`config.mk`:
```
export PLATFORM = asap7
export DESIGN_NAME = fp_normalize_round
export DESIGN_NICKNAME = d
export VERILOG_FILES = /design/src/rtl/fp_normalize_round_pkg.sv /design/src/rtl/fp_round_rne.sv /design/src/rtl/fp_normalize_round.sv
export SDC_FILE = /design/constraint.sdc
export NUM_CORES = 1
export LEC_CHECK = 0
export BUFFER_PORTS_ARGS = -buffer_cell BUFx2_ASAP7_75t_R
export CORE_ASPECT_RATIO = 0.8
export CORE_MARGIN = 3
export CORE_UTILIZATION = 31
export CORNER = BC
export DETAILED_ROUTE_END_ITERATION = 6
export GPL_ROUTABILITY_DRIVEN = 0
export SYNTH_ARGS = -nofsm -noshare
export SYNTH_HDL_FRONTEND = slang
export SYNTH_SLANG_ARGS = --single-unit
```
`constraint.sdc`:
```
# times in ps, capacitances in fF
create_clock -name clk -period 270 [get_ports clk]
set_clock_uncertainty 10 [all_clocks]
set_input_delay 27 -clock clk [delete_from_list [all_inputs] [get_ports clk]]
set_output_delay 27 -clock clk [all_outputs]
set_load 2 [all_outputs]
```
`src/rtl/fp_normalize_round_pkg.sv`:
```
// Shared widths, constants and FSM state encoding
// for the FP normalize/round back end.
package fp_normalize_round_pkg;

  localparam int EXP_W  = 8;
  localparam int FRAC_W = 23;
  localparam int MANT_W = 27;

  localparam logic [EXP_W-1:0] EXP_MAX = 8'hFF;
  localparam int               BIAS    = 127;

  localparam int HID_BIT = 26;
  localparam int G_BIT   = 2;
  localparam int R_BIT   = 1;
  localparam int S_BIT   = 0;

  typedef enum logic [3:0] {
    IDLE  = 4'd0,
    CHECK = 4'd1,
    CARRY = 4'd2,
    SHIFT = 4'd3,
    ROUND = 4'd4,
    PACK  = 4'd5,
    ZERO  = 4'd6,
    UFLOW = 4'd7,
    OFLOW = 4'd8
  } state_e;

  function automatic logic rne_up(
    input logic [MANT_W-1:0] m
  );
    return m[G_BIT] & (m[R_BIT] | m[S_BIT] | m[3]);
  endfunction

endpackage

```
`src/rtl/fp_round_rne.sv`:
```
// Round-to-nearest-even on the 24-bit significand;
// round_ovf_o flags a carry out of the hidden bit.
module fp_round_rne
  import fp_normalize_round_pkg::*;
(
  input  logic [MANT_W-1:0] mant_i,
  output logic [FRAC_W:0]   mant_r_o,
  output logic              round_ovf_o
);

  logic up;

  // increment the kept bits when GRS rounds up
  always_comb begin
    up = rne_up(mant_i);
    {round_ovf_o, mant_r_o} =
      {1'b0, mant_i[MANT_W-1:3]} + {{FRAC_W+1{1'b0}}, up};
  end

endmodule

```
`src/rtl/fp_normalize_round.sv`:
```
// Normalize, round and pack an IEEE-754 single
// from the raw mantissa ALU result.
module fp_normalize_round
  import fp_normalize_round_pkg::*;
(
  input  logic              clk,
  input  logic              rst,
  input  logic              start,
  input  logic [MANT_W-1:0] mant_in,
  input  logic              carry_in,
  input  logic              sign_in,
  input  logic [EXP_W-1:0]  exp_in,
  output logic              busy,
  output logic              done,
  output logic [31:0]       result,
  output logic              overflow,
  output logic              underflow
);

  state_e            state_q, state_d;
  logic [MANT_W-1:0] mant_q, mant_d;
  logic              carry_q, carry_d;
  logic              sign_q, sign_d;
  logic [EXP_W:0]    exp_q, exp_d;
  logic [31:0]       result_q, result_d;
  logic              ovf_q, ovf_d;
  logic              unf_q, unf_d;
  logic              done_q, done_d;

  logic [FRAC_W:0]   mant_r;
  logic              round_ovf;
  logic [EXP_W:0]    exp_rnd;

  fp_round_rne u_rne (
    .mant_i      (mant_q),
    .mant_r_o    (mant_r),
    .round_ovf_o (round_ovf)
  );

  // state, datapath and output registers
  always_ff @(posedge clk or posedge rst) begin
    if (rst) begin
      state_q  <= IDLE;
      mant_q   <= '0;
      carry_q  <= 1'b0;
      sign_q   <= 1'b0;
      exp_q    <= '0;
      result_q <= '0;
      ovf_q    <= 1'b0;
      unf_q    <= 1'b0;
      done_q   <= 1'b0;
    end else begin
      state_q  <= state_d;
      mant_q   <= mant_d;
      carry_q  <= carry_d;
      sign_q   <= sign_d;
      exp_q    <= exp_d;
      result_q <= result_d;
      ovf_q    <= ovf_d;
      unf_q    <= unf_d;
      done_q   <= done_d;
    end
  end

  // next-state and datapath update
  always_comb begin
    state_d  = state_q;
    mant_d   = mant_q;
    carry_d  = carry_q;
    sign_d   = sign_q;
    exp_d    = exp_q;
    result_d = result_q;
    ovf_d    = ovf_q;
    unf_d    = unf_q;
    done_d   = 1'b0;
    exp_rnd  = exp_q + {{EXP_W{1'b0}}, round_ovf};

    unique case (state_q)
      IDLE: begin
        if (start) begin
          mant_d  = mant_in;
          carry_d = carry_in;
          sign_d  = sign_in;
          exp_d   = {1'b0, exp_in};
          state_d = CHECK;
        end
      end
      CHECK: begin
        if (exp_q == {1'b0, EXP_MAX})
          state_d = OFLOW;
        else if (carry_q)
          state_d = CARRY;
        else if (mant_q == '0)
          state_d = ZERO;
        else if (exp_q == '0)
          state_d = UFLOW;
        else if (mant_q[HID_BIT])
          state_d = ROUND;
        else
          state_d = SHIFT;
      end
      CARRY: begin
        mant_d  = {1'b1, mant_q[MANT_W-1:2],
                   mant_q[R_BIT] | mant_q[S_BIT]};
        exp_d   = exp_q + 1'b1;
        carry_d = 1'b0;
        state_d = ROUND;
      end
      // shift and look ahead at the new hidden bit
      SHIFT: begin
        if (exp_q == 9'd1) begin
          state_d = UFLOW;
        end else begin
          mant_d = mant_q << 1;
          exp_d  = exp_q - 1'b1;
          if (mant_q[HID_BIT-1])
            state_d = ROUND;
        end
      end
      ROUND: begin
        if (round_ovf)
          mant_d[MANT_W-1:3] = 24'h800000;
        else
          mant_d[MANT_W-1:3] = mant_r;
        exp_d = exp_rnd;
        if (exp_rnd >= {1'b0, EXP_MAX})
          state_d = OFLOW;
        else
          state_d = PACK;
      end
      PACK: begin
        result_d = {sign_q, exp_q[EXP_W-1:0],
                    mant_q[FRAC_W+2:3]};
        ovf_d    = 1'b0;
        unf_d    = 1'b0;
        done_d   = 1'b1;
        state_d  = IDLE;
      end
      ZERO: begin
        result_d = '0;
        ovf_d    = 1'b0;
        unf_d    = 1'b0;
        done_d   = 1'b1;
        state_d  = IDLE;
      end
      UFLOW: begin
        result_d = {sign_q, 31'h0};
        ovf_d    = 1'b0;
        unf_d    = 1'b1;
        done_d   = 1'b1;
        state_d  = IDLE;
      end
      OFLOW: begin
        result_d = {sign_q, EXP_MAX, 23'h0};
        ovf_d    = 1'b1;
        unf_d    = 1'b0;
        done_d   = 1'b1;
        state_d  = IDLE;
      end
      default: state_d = IDLE;
    endcase
  end

  assign busy      = (state_q != IDLE);
  assign done      = done_q;
  assign result    = result_q;
  assign overflow  = ovf_q;
  assign underflow = unf_q;

endmodule

```
==> metrics.txt <==
Sink Count 77; reg2reg start mant_q[9]; total track usage 0.0527; vias per cell 7.52; setup bufs post-CTS 0; RSZ-0062 raised after global routing false; Antenna diodes 0; Slew headroom 0.654; Post-Syn Instances 601; Layout Nets 824; H-tree depth 3; Most common cell on crit path OR3x2; Max FO, Critical Path 13; share of cells above drive strength 1 0.371; fillers 1339; pin count of the biggest net entering global routing 29; largest family of logic cells by synthesized area compound AO/OA/AOI/OAI gates; Worst Setup Start Kind flip-flop; status finished clean; CP bufs+invs 0; via count 6712; drt first pass iters 4; share of async-settable or async-resettable flops after synthesis 1.00; Tcrit/Tclk final 0.964; Primary FF master, synth DFFASRHQNx1; PortBufs 75; XOR/XNOR Fraction of Synth Area 0.0224; critical path class flip-flop to flip-flop; area of the multi-input gates 41.7 µm²; Synth Warn # 1; post-detail-place hpwl 1690 µm; CTS root buffer BUFx4; Iter 0 DRT Violations 225; final hold violations 0; CP Capture Type flip-flop; die area 488 µm²; Wirelength per Cell 2.43 µm; IO Count 76; Syn Area/Cell 0.133 µm²; CTS tree built; largest stage delay on the critical path 45 ps; post-synthesis simple-gate area fraction 0.159; mapped cell area 80.0 µm²; VDD IR max 0.0108 V; core area 252 µm²; Worst Hold Class input pin to flip-flop; max cap viols 0; antenna-violating nets left 0; fmax 3.84 GHz; reg2reg path depth 6; Worst-Skew Late Latency 51 ps; hold path cells 5; Slew Limit Fails 0; Slowest-stage cell, CP DFFASRHQNx1; Hold EP mant_q[15]; storage element area 29.2 µm²; Die X 24.0 µm; DRT Wirelength 2170 µm; Pwr per Cell Area 36300 mW/mm²; CP arrival 297 ps; initial core utilization 0.318; CTS buffer count 9; CTS clk-pin slew, worst paths 22 ps; setup slack, reg-to-reg 10 ps; hold_sp mant_in[15]; maximum clock insertion buffer count 2; R2R Path End state_q[0]; Worst EP required 307 ps; GR Overflow Total 0; row cnt 52; flops & latches, synth 77; Leakage 46.4 nW; post-synthesis compound-gate area fraction 0.340; minimum clock period 260 ps; post-route DRC violation count 0; Die Y-Extent 20.4 µm; Area Growth Syn to Fin 20.2%; final setup violation count 0; hold slack 2.86 ps; Seq/Total Area, Yosys 0.365; Synth cell types 41; adder-cell area share of the yosys netlist 0; CP Cell Sequence OR4x2 > OR3x2 > OR3x2 > XNOR2x1 > OR5x1 > AO32x1; CP delay by family, top simple AND/OR/NAND/NOR gates; vias in the first global route 5819; first-pass GRT wire length 3310 µm; Worst-Margin Slew 111 ps; post-layout util 0.382
synthesized netlist by cell type, types with 2 or more instances:
| cell | count | share of area |
|---|---|---|
| XNOR2x1 | 2 | 0.0044 |
| OAI21x1 | 15 | 0.022 |
| AND4x1 | 13 | 0.017 |
| BUFx6f | 3 | 0.0055 |
| AO21x1 | 42 | 0.046 |
| AO221x1 | 11 | 0.020 |
| OAI22x1 | 37 | 0.067 |
| NAND2x1 | 25 | 0.027 |
| DFFASRHQNx1 | 77 | 0.36 |
| AOI22x1 | 6 | 0.011 |
| AND3x1 | 12 | 0.013 |
| XNOR2x2 | 7 | 0.014 |
| AO22x1 | 3 | 0.0049 |
| OA21x2 | 44 | 0.056 |
| OR5x1 | 7 | 0.010 |
| AND5x1 | 5 | 0.0073 |
| AO32x1 | 6 | 0.0087 |
| OR2x2 | 9 | 0.0098 |
| BUFx3 | 9 | 0.0098 |
| OR3x1 | 24 | 0.026 |
| NOR2x1 | 10 | 0.011 |
| AOI21x1 | 22 | 0.032 |
| OA222x2 | 20 | 0.044 |
| AND2x2 | 8 | 0.0087 |
| INVx1 | 90 | 0.049 |
| OR3x2 | 6 | 0.0077 |
| BUFx2 | 52 | 0.047 |
| OA211x2 | 9 | 0.013 |
| OR4x1 | 11 | 0.014 |
| XOR2x2 | 2 | 0.0040 |
| OR4x2 | 4 | 0.0058 |
timing repair:
| item | 4_1_cts | 5_1_grt |
|---|---|---|
| hold buffers | 21 | 1 |
| endpoints found under the hold margin | 41 | 1 |
| gates resized for setup | 0 | 0 |
layout by cell type (no fill, tap or decap), types with 4 or more instances in the layout:
master / n
OR4x1: 11
AND4x1: 13
XNOR2x2: 7
BUFx2: 97
AOI22x1: 6
BUFx6f: 7
AND2x2: 8
INVx1: 89
NOR2x1: 10
AOI21x1: 22
AND5x1: 5
AO32x1: 6
BUFx3: 57
AND3x1: 12
BUFx4: 9
OR5x1: 7
OR3x2: 6
AO21x1: 42
NAND2x1: 25
OA211x2: 9
AO221x1: 11
OR2x2: 9
DFFASRHQNx1: 77
OR4x2: 4
OA21x2: 44
OAI21x1: 15
OAI22x1: 37
TIEHIx1: 77
OR3x1: 24
OA222x2: 20
stage by stage:
step	setup WS, ps	std cells	power [mW]	cell area, µm²	setup TNS (ps)
final	9.72	893	3.49	96.2	0
after global routing	3.63	893	3.63	96.2	0
after global placement	18.0	855	3.21	92.7	0
after CTS	10.7	892	3.50	96.1	0
after floorplan	-1.42	677	2.79	83.4	-1.42
after detailed placement	14.5	855	3.21	92.7	0
tightest hold or removal path: stages:
cell	delay, ps
BUFx2	11
INVx1	5
OA222x2	16
AO21x1	13
OAI21x1	5
per-layer routing:
layer,global-route usage,vias to the layer above,routed length (µm)
M7,0,-,0
M6,0,0,0
M5,0.0144,0,80
M4,0.0196,59,245
M3,0.0956,431,972
M2,0.127,3770,869
M1,-,2452,-
layout make-up:
| cell class | instances | share of cell area |
|---|---|---|
| multi-input combinational | 368 | 0.434 |
| sequential | 77 | 0.304 |
| timing repair buffer | 161 | 0.136 |
| inverter | 90 | 0.0411 |
| tie | 77 | 0.0350 |
| tap | 104 | 0.0315 |
| clock buffer | 9 | 0.00955 |
| clock inverter | 7 | 0.00955 |
where the power goes:
part	internal [mW]	leakage (nW)	switching, mW
Sequential	0.720	8.75	0.160
Combinational	1.08	36.4	1.24
Clock	0.101	1.24	0.183
Total	1.90	46.4	1.59
flip-flops by register name, summed over array words and instances, names as in the netlist:
register,cells
result,32
mant_q,27
exp_q,9
state_q,4
carry_q,1
done,1
overflow,1
sign_q,1
underflow,1
logic make-up after synthesis:
group                     count (synthesis)
other                                     1
buffers and inverters                   155
and+or+nand+nor                         135
DFF                                      77
xor gates and xnor gates                 11
AOI/OAI and AO/OA                       222
worst max path at each step:
stage,startpoint,end,cells after the start
floorplan,mant_q[3],mant_q[25],9
global placement,mant_q[10],state_q[0],6
detailed placement,mant_q[9],state_q[0],6
CTS,mant_q[9],state_q[0],6
global route,mant_q[9],state_q[0],6
finish,mant_q[9],state_q[0],6
Note: power is estimated with default switching activity, not from simulation.
